$ cat src/rtl/mod10_counter.sv
// Modulo-10 BCD down-counter digit with clear, parallel load and
// borrow-out for cascading several digits.
module mod10_counter (
    input  logic       clock,
    input  logic       reset,
    input  logic       clearn,
    input  logic       loadn,
    input  logic       enable,
    input  logic [3:0] input_number,
    output logic [3:0] output_number,
    output logic       tc,
    output logic       zero
);

    logic [3:0] count_q;
    logic [3:0] count_d;
    logic [3:0] load_val;
    logic [3:0] dec_val;
    logic       is_zero;

    // Non-BCD load values saturate at 9 so the count never leaves 0..9.
    assign load_val = (input_number > 4'd9) ? 4'd9 : input_number;

    assign is_zero = (count_q == 4'd0);
    assign dec_val = is_zero ? 4'd9 : (count_q - 4'd1);

    always_comb begin
        count_d = count_q;
        if (!clearn) begin
            count_d = 4'd0;
        end else if (!loadn) begin
            count_d = load_val;
        end else if (enable) begin
            count_d = dec_val;
        end
    end

    always_ff @(posedge clock) begin
        if (reset) begin
            count_q <= 4'd0;
        end else begin
            count_q <= count_d;
        end
    end

    assign output_number = count_q;
    assign zero          = is_zero;
    // Borrow only when the next edge will actually wrap 0 -> 9.
    assign tc = is_zero & enable & ~reset & clearn & loadn;

endmodule

$ cat config.mk
export PLATFORM = asap7
export DESIGN_NAME = mod10_counter
export DESIGN_NICKNAME = d
export VERILOG_FILES = /design/src/rtl/mod10_counter.sv
export SDC_FILE = /design/constraint.sdc
export NUM_CORES = 1
export LEC_CHECK = 0
export BUFFER_PORTS_ARGS = -buffer_cell BUFx3_ASAP7_75t_R
export CORE_UTILIZATION = 25
export CORNER = WC
export DETAILED_ROUTE_END_ITERATION = 8
export PLACE_DENSITY = 0.52
export SKIP_CTS_REPAIR_TIMING = 1
export SYNTH_ARGS = -nofsm -noshare
export SYNTH_HDL_FRONTEND = slang
export SYNTH_SLANG_ARGS = --single-unit
$ cat constraint.sdc
# times in ps, capacitances in fF
create_clock -name clock -period 250 [get_ports clock]
set_input_delay 12.5 -clock clock [delete_from_list [all_inputs] [get_ports clock]]
set_output_delay 12.5 -clock clock [all_outputs]
set_load 1 [all_outputs]
# --- After elaboration in Yosys (flattened, before gate mapping) ---
# Index checks and enable logic that the tools add are counted.
totals:
  reg_bits: 4
  latchBits: 0
  ramBits: 0
  romBits: 0
  out_inout_bits: 6
  elab_cells: 16
  n_memories: 0
classes:
  add_sub_neg: 1
  n_mul: 0
  div: 0
  order_cmp: 1
  eq_ne: 1
  shift: 0
  mux: 4
  n_bitwise: 6
  reduce_logical: 2
ops:
  columns: ["cell", "n"]
  rows:
  - ["4-bit two-way mux", 4]
  - ["1-bit bitwise AND", 4]
  - ["4-bit > comparator, second input constant", 1]
  - ["4-bit zero test", 1]
  - ["4-bit by 1-bit subtractor with 4-bit output, second input constant", 1]
  - ["2-bit by 1-bit != test with 1-bit output, second input constant", 1]
  - ["1-bit NOT", 2]
  - ["2-bit OR reduction", 1]

# --- Logic depth before layout (Yosys ltp) ---
# Gate-level depths: netlist (run 1).
logic_depth:
  depth_word: 5
  ltp_mapped: 5

# --- Worst setup path before layout (run 1) ---
# No wires, ideal clock.
synth_timing:
  path_type: "register to register"
  startpoint: "reg count_q[0], in the netlist output_number[0]"
  endpoint: "reg count_q[3], in the netlist output_number[3]"
  arrival_time_ps: 258.7
  required_ps: 222.6
  slack_ps: -36.1
  stages_incl_launch_ff: 5
  n_path_buf: 1
  period_less_slack_ps: 286.1
  cell_sequence: "DFFHQNx1 -> AND4x1 -> BUFx6f -> AND4x2 -> OR3x2"
synth_between:
  elab_chain_cells: 4
synth_rtl:
  columns: ["item", "line", "text"]
  rows:
  - ["start: declaration", "15", "logic [3:0] count_q;"]
  - ["start signal: assignment", "42", "count_q <= count_d;"]
  - ["4-bit zero test", "24", "assign is_zero = (count_q == 4'd0);"]
  - ["via zero", "12", "output logic zero"]
  - ["4-bit two-way mux", "25", "assign dec_val = is_zero ? 4'd9 : (count_q - 4'd1);"]
  - ["4-bit two-way mux", "33", "end else if (enable) begin"]
  - ["4-bit two-way mux", "31", "end else if (!loadn) begin"]
# The timed path passes the listed nets, and every way through them passes these cells. The select of a mux whose other input is x is not followed.
# A chain may end at the register's enable or synchronous reset.

# --- Worst setup path in the final report (run 1) ---
layout_timing:
  startpoint: "reg count_q[0], in the netlist output_number[0]"
  endpoint: "out tc"
layout_between:
  elab_chain_cells: 5
layout_rtl:
  columns: ["item", "line", "text"]
  rows:
  - ["4-bit zero test", "24", null]
  - ["1-bit bitwise AND (4 in a row)", "49", "assign tc = is_zero & enable & ~reset & clearn & loadn;"]
  - ["end: declaration", "11", "output logic tc,"]
# No other way between the ends.

==> flow_summary.json, run 1 <==
{
  "rsz0062_at_grt": "yes",
  "die_y_um": 6.04,
  "wl_per_cell_um": 1.11,
  "cp_num_cells": 3,
  "fp-row-count": 14,
  "slowest_stage": "DFFHQNx1",
  "min_path_type": "input port to flop",
  "htree_levels": 1,
  "fin_util": 0.471,
  "clk_latency_ps": 50,
  "crit_path_end": "tc",
  "grt_start_max_net_pins": 10,
  "finalWorstSetupSlack_ps": -55.3,
  "crit_family": "simple AND/OR/NAND/NOR gates",
  "largest_register_ffs": 4,
  "cts_tree": "done",
  "cts_root_buf": "BUFx2",
  "crit_required_ps": 238,
  "crit_type": "flop to primary output",
  "final_layout_size_suffix_gt1_frac": 0.661,
  "place.gp.congestion": 0.468,
  "cp_max_fo": 5,
  "power_mw": 0.0465,
  "grt_pass1_wl_um": 153,
  "die_w_um": 6.04,
  "slew_violations": 0,
  "clkSinkCount": 4,
  "crit_chain": "AND4x1, AND4x2, BUFx3",
  "nets": 73,
  "violations": "negative setup slack",
  "p_leak_nw": 106,
  "grt_pass1_vias": 385,
  "outcome": "finished, violations left",
  "worst_setup_path_start_kind": "flop",
  "routed_wl_um": 100,
  "num_vias": 435,
  "drc": 0,
  "io_buffer_count": 14,
  "dp_slack_ps": -22.3,
  "min_period_over_period": 1.22,
  "cp_num_buf_inv": 1,
  "fp.coreArea_um2": 15.1,
  "slew_headroom": 0.807,
  "ys_seq_area_frac": 0.286,
  "fin_area_um2": 7.12,
  "critPathCaptureType": "primary output",
  "fmaxAchievable_ghz": 3.28,
  "setup_viol": 7,
  "dieArea_um2": 36.5,
  "drt-initial-drc-count": 7,
  "hold_viol_final": 0,
  "p_per_area_mw_per_mm2": 6540,
  "avgSynthCellArea_um2": 0.113,
  "peakVddDrop_uv": 2040,
  "clk_pin_slew_ps": 14,
  "cap_violations": 0,
  "via_per_inst": 4.83,
  "cts_buffer_depth": 2,
  "initial_core_util": 0.270,
  "clock_skew_ps": 1.82,
  "synthCells": 36,
  "syn2layout_area_growth_pct": 74.3,
  "critPathMaxStageDelay_ps": 94,
  "numCtsBuffers": 3,
  "timing.rr.start": "output_number[1]",
  "syn-num-nets": 45,
  "io_pins": 15,
  "diodes": 0,
  "ant_nets": 0,
  "synth-seq-cells": 4,
  "arrival_ps": 293,
  "min_path_cells": 3,
  "rrSetupSlack_ps": -30,
  "fin_crit_ps": 305,
  "place_area_um2": 6.27,
  "grt-ovfl-total": 0,
  "final.setup.tns_ps": -188,
  "crit_path_start": "output_number[0]",
  "grt_use_total": 0.0366,
  "r2r_end": "output_number[3]",
  "synth_area_um2": 4.08,
  "detail_route.first_pass.iterations": 3,
  "synthDistinctLibCells": 16,
  "hold_ws_ps": 27.6,
  "stdcell_count": 90,
  "dp_hpwl_um": 79,
  "placed_cells": 81,
  "reg2reg_depth": 5,
  "tightest_slew_ps": 61.9,
  "synth_warnings": 1
}
## final cells by class
| cell class | instances | area [um2] |
|---|---|---|
| fill | 94 | 7.99 |
| sequential | 4 | 1.17 |
| clock buffer | 3 | 0.219 |
| multi-input combinational | 21 | 2.27 |
| timing repair buffer | 26 | 2.26 |
| tap | 28 | 0.816 |
| inverter | 8 | 0.379 |
## Yosys cell counts, drive strengths merged
library cell	count	share of area
BUF	3	0.071
AND4	5	0.13
NOR2	1	0.021
OA21	4	0.10
AND2	1	0.021
XNOR2	2	0.079
AO32	2	0.057
INV	8	0.086
DFFHQN	4	0.29
OA211	2	0.057
OR4	1	0.025
OR3	2	0.046
AND3	1	0.021
## layout by cell type (no fill, tap or decap)
cell type and instances:
OR4x1 1, AND2x2 1, OA211x2 2, BUFx6f 2, NOR2x1 1, BUFx2 12
AO32x1 2, OR3x1 1, OR3x2 1, INVx3 1, AND3x1 1, OA21x2 4
BUFx3 15, XNOR2x2 2, AND4x2 1, INVx1 7, DFFHQNx1 4, AND4x1 4
## cell families (layout without fill, tap and decap cells)
| kind of cell | after synthesis | count (layout) | share of synthesized area |
|---|---|---|---|
| simple gates | 11 | 11 | 0.264 |
| xor+xnor | 2 | 2 | 0.0786 |
| buf+inv | 11 | 37 | 0.157 |
| flops | 4 | 4 | 0.286 |
| compound gates | 8 | 8 | 0.214 |
## layer usage
metal | track usage | wire (um) | vias to the layer above
M5 | 0.0172 | 6 | 0
M7 | 0 | 0 | -
M3 | 0.0612 | 48 | 30
M6 | 0 | 0 | 0
M4 | 0.0322 | 13 | 10
M1 | - | - | 178
M2 | 0.0717 | 32 | 217
## tightest hold or removal path, delay by kind of cell
| kind | cells | cell delay [ps] |
|---|---|---|
| simple gates | 1 | 35 |
| compound gates | 1 | 28 |
| buf+inv | 1 | 21 |
## worst min-delay path by stage
stage                start               end  slack [ps]
detailed placement  clearn  output_number[1]          82
floorplan           enable                tc          49
global route        clearn  output_number[1]          26
global placement    clearn  output_number[1]          82
finish              clearn  output_number[1]          28
CTS                 clearn  output_number[1]          27
## power breakdown
| part | switching, mW | internal, mW |
|---|---|---|
| clock | 0.00579 | 0.00938 |
| sequential | 0.000572 | 0.0159 |
| combinational | 0.00523 | 0.00951 |
Power figures use the tool's default switching activity.
==> run 2, diff against run 1 <==
--- a/config.mk
+++ b/config.mk
@@ -9,7 +9,6 @@
 export CORE_UTILIZATION = 25
 export CORNER = WC
 export DETAILED_ROUTE_END_ITERATION = 8
-export PLACE_DENSITY = 0.52
 export SKIP_CTS_REPAIR_TIMING = 1
 export SYNTH_ARGS = -nofsm -noshare
 export SYNTH_HDL_FRONTEND = slang
==> flow_summary.json, run 2 (synthesis results as in run 1) <==
{
  "grt_start_max_net_pins": 10,
  "io_buffer_count": 14,
  "clock_skew_ps": 1.78,
  "m2_length_um": 33,
  "p_clk_frac": 0.312,
  "clkSinkCount": 4,
  "clk_latency_ps": 50,
  "rsz0062_at_grt": "yes",
  "grt_pass1_wl_um": 150,
  "hold_ws_ps": 26.7,
  "min_path_type": "input port to flop",
  "crit_chain": "AND4x1, AND4x2, BUFx3",
  "via_per_inst": 4.68,
  "largest_register_ffs": 4,
  "multiInputGateArea_um2": 2.27,
  "drt-initial-drc-count": 4,
  "cts_buffer_depth": 2,
  "num_vias": 407,
  "slowest_stage": "DFFHQNx1",
  "dp_hpwl_um": 73.5,
  "tightest_slew_ps": 56.9,
  "fin_area_um2": 7.13,
  "syn2layout_area_growth_pct": 74.7,
  "grt_pass1_vias": 382,
  "internal-power_mw": 0.0362,
  "violations": "negative setup slack",
  "place.gp.congestion": 0.482,
  "cp_num_buf_inv": 1,
  "hold_viol_final": 0,
  "seq_area_um2": 1.17,
  "cts_tree": "done",
  "grt_use_total": 0.0348,
  "critPathCaptureType": "primary output",
  "grt-ovfl-total": 0,
  "cap_violations": 0,
  "fin_util": 0.472,
  "fillers": 86,
  "dp_slack_ps": -23.2,
  "ant_nets": 0,
  "cp_max_fo": 4,
  "wl_m3_um": 37,
  "fp-row-count": 14,
  "slew_violations": 0,
  "drc": 0,
  "pwr-share-comb": 0.346,
  "finalWorstSetupSlack_ps": -46.2,
  "die_y_um": 6.04,
  "mostFrequentLayoutCells": "BUFx3, BUFx2, INVx1, BUFx6f",
  "clk_pin_slew_ps": 14,
  "stdcell_count": 87,
  "wl_m4_um": 13,
  "outcome": "finished, violations left",
  "crit_family": "simple AND/OR/NAND/NOR gates",
  "detail_route.first_pass.iterations": 3,
  "p_leak_nw": 107,
  "crit_required_ps": 238,
  "io_pins": 15,
  "diodes": 0,
  "worst_setup_path_start_kind": "flop",
  "wl_per_cell_um": 1.05,
  "place_area_um2": 6.34,
  "dieArea_um2": 36.5,
  "numCtsBuffers": 3,
  "placed_cells": 82,
  "fmaxAchievable_ghz": 3.38,
  "power_mw": 0.0482,
  "cts_root_buf": "BUFx2",
  "htree_levels": 1,
  "die_w_um": 6.04,
  "peakVddDrop_uv": 1350,
  "min_period_over_period": 1.18,
  "p_switching_mw": 0.0119,
  "final_layout_size_suffix_gt1_frac": 0.678,
  "initial_core_util": 0.270,
  "critPathMaxStageDelay_ps": 91,
  "fin_crit_ps": 296,
  "arrival_ps": 284,
  "setup_viol": 7,
  "slew_headroom": 0.822,
  "p_sw_frac": 0.246,
  "final.setup.tns_ps": -163,
  "final_common_cell": "BUFx3",
  "seq_power_share": 0.342,
  "fp.coreArea_um2": 15.1,
  "routed_wl_um": 91,
  "nets": 70,
  "p_per_area_mw_per_mm2": 6760,
  "crit_type": "flop to primary output"
}
run 2: cell types whose count changed in the layout (fill, tap and decap cells not counted), sizes merged:
cell  change
BUF       -3
run 2: worst paths after layout:
check | depth (start not counted) | end | startpoint | slack [ps]
max | 3 | tc | output_number[1] | -46
min | 3 | output_number[2] | clearn | 27
max reg2reg | 5 | output_number[3] | output_number[0] | -27
min reg2reg | 3 | output_number[3] | output_number[3] | 167
run 2: worst register-to-register path, stage delays in order, from the launching register on:
cell and delay [ps]:
DFFHQNx1 85, BUFx3 42, INVx3 16, OR4x1 51, AND4x1 25, OR3x2 51
run 2: power by group through the flow:
stage               combinational (mW)  clock [mW]  sequential [mW]
floorplan                      0.00807           0           0.0169
global placement                0.0130           0           0.0169
detailed placement              0.0129           0           0.0169
CTS                             0.0130      0.0152           0.0166
global route                    0.0174      0.0157           0.0165
finish                          0.0167      0.0150           0.0165
run 2: layout make-up:
class                      count  share of cell area
multi-input combinational     21               0.319
tap                           28               0.115
sequential                     4               0.164
timing repair buffer          23               0.315
clock buffer                   3              0.0307
inverter                       8              0.0573
run 2: routing by layer:
layer,share of wire,up-vias,track usage
M7,0,-,0
M6,0,0,0
M5,0.077,0,0.0344
M4,0.14,9,0.0143
M3,0.41,29,0.0503
M2,0.36,197,0.0760
M1,-,172,-
==> run 3, diff against run 2 <==
==> constraint.sdc (replaced) <==
# times in ps, capacitances in fF
create_clock -name clock -period 250 [get_ports clock]
set_input_delay 12.5 -clock clock [delete_from_list [all_inputs] [get_ports clock]]
set_output_delay 12.5 -clock clock [all_outputs]
set_load 2 [all_outputs]
==> flow_summary.json, run 3 (synthesis results as in run 1) <==
{
  "outcome": "finished, violations left",
  "violations": "negative setup slack",
  "p_per_area_mw_per_mm2": 6420,
  "io_pins": 15,
  "setup_viol": 7,
  "nets": 74,
  "die_y_um": 6.04,
  "arrival_ps": 278,
  "crit_family": "simple AND/OR/NAND/NOR gates",
  "cts_root_buf": "BUFx2",
  "peakVddDrop_uv": 1510,
  "final_layout_size_suffix_gt1_frac": 0.698,
  "critPathMaxStageDelay_ps": 80,
  "min_path_type": "input port to flop",
  "top_layer_used": "M5",
  "slew_violations": 0,
  "cp_max_fo": 3,
  "hold_viol_final": 0,
  "drt-initial-drc-count": 4,
  "drc": 0,
  "detail_route.first_pass.iterations": 3,
  "mostFrequentLayoutCells": "BUFx3, BUFx2, BUFx6f",
  "dp_hpwl_um": 76.1,
  "min_period_over_period": 1.16,
  "via_per_inst": 4.62,
  "wl_m3_um": 43,
  "crit_type": "flop to primary output",
  "num_vias": 420,
  "fin_crit_ps": 290,
  "power_mw": 0.0488,
  "p_leak_nw": 128,
  "tightest_slew_ps": 39.7,
  "placed_cells": 83,
  "finalWorstSetupSlack_ps": -40.1,
  "largest_register_ffs": 4,
  "fillers": 82,
  "dieArea_um2": 36.5,
  "cts_buffer_depth": 2,
  "fmaxAchievable_ghz": 3.45,
  "fp-row-count": 14,
  "syn2layout_area_growth_pct": 86.4,
  "seq_area_um2": 1.17,
  "clk_pin_slew_ps": 16,
  "clkSinkCount": 4,
  "grt_start_max_net_pins": 10,
  "io_buffer_count": 14,
  "grt_use_total": 0.0341,
  "place.gp.congestion": 0.458,
  "wl_m4_um": 16,
  "m2_length_um": 34,
  "crit_chain": "AND4x1, AND4x2, BUFx3",
  "final_common_cell": "BUFx3",
  "cap_violations": 0,
  "grt_pass1_vias": 383,
  "clk_latency_ps": 50,
  "grt-ovfl-total": 0,
  "routed_wl_um": 98,
  "cp_num_buf_inv": 1,
  "grt_pass1_wl_um": 149,
  "critPathCaptureType": "primary output",
  "numCtsBuffers": 3,
  "crit_required_ps": 238,
  "die_w_um": 6.04,
  "ant_nets": 0,
  "initial_core_util": 0.270,
  "slowest_stage": "DFFHQNx1",
  "wl_per_cell_um": 1.08,
  "fp.coreArea_um2": 15.1,
  "stdcell_count": 91,
  "multiInputGateArea_um2": 2.27,
  "clock_skew_ps": 2.15,
  "slew_headroom": 0.876,
  "worst_setup_path_start_kind": "flop",
  "htree_levels": 1,
  "rsz0062_at_grt": "yes",
  "cts_tree": "done",
  "diodes": 0
}
-- run 3: cell count changes in the layout (fill, tap and decap cells not counted) --
| cell | change |
|---|---|
| BUFx2 | +1 |
| BUFx3 | +1 |
| BUFx6f | +2 |
| INVx2 | -2 |
| INVx3 | +2 |
-- run 3: per-layer routing --
metal	up-vias	global-route usage
M6	0	0
M7	-	0
M4	6	0.0298
M5	0	0.0184
M1	180	-
M3	24	0.0594
M2	210	0.0622
-- run 3: cell type report --
cell class | instances | area share
Sequential cell | 4 | 0.153
Multi-Input combinational cell | 21 | 0.299
Clock buffer | 3 | 0.0287
Tap cell | 28 | 0.107
Inverter | 8 | 0.0575
Timing Repair Buffer | 27 | 0.354
-- run 3: worst paths after layout --
path	start	end	slack, ps	cells past startpoint
worst min-delay path	clearn	output_number[2]	27	3
worst min register to register	output_number[3]	output_number[2]	180	4
worst max register to register	output_number[0]	output_number[3]	-24	5
worst max-delay path	output_number[0]	tc	-40	3
-- run 3: worst reg2reg max path, stage by stage (launching register included) --
cell and delay [ps]:
DFFHQNx1 80, BUFx3 41, INVx3 16, OR4x1 52, AND4x1 27, OR3x2 51
-- run 3: stage by stage --
stage	TNS [ps]	setup WS, ps	util	hold slack, ps	cell area [um2]
after floorplan	-90.7	-43.0	-	49.3	4.08
after global placement	-46.7	-22.2	0.425	81.5	6.42
after detailed placement	-50.3	-22.4	0.425	81.7	6.42
after CTS	-154	-62.6	0.439	26.4	6.63
after global routing	-185	-48.2	0.504	25.7	7.61
final	-130	-40.1	0.504	27.2	7.61
-- run 3: report_power, final --
part	internal, mW	total (mW)	switching, mW	leakage [nW]
Combinational	0.0107	0.0171	0.00626	115
Clock	0.00939	0.0155	0.00610	2.83
Sequential	0.0159	0.0163	0.000357	10.6
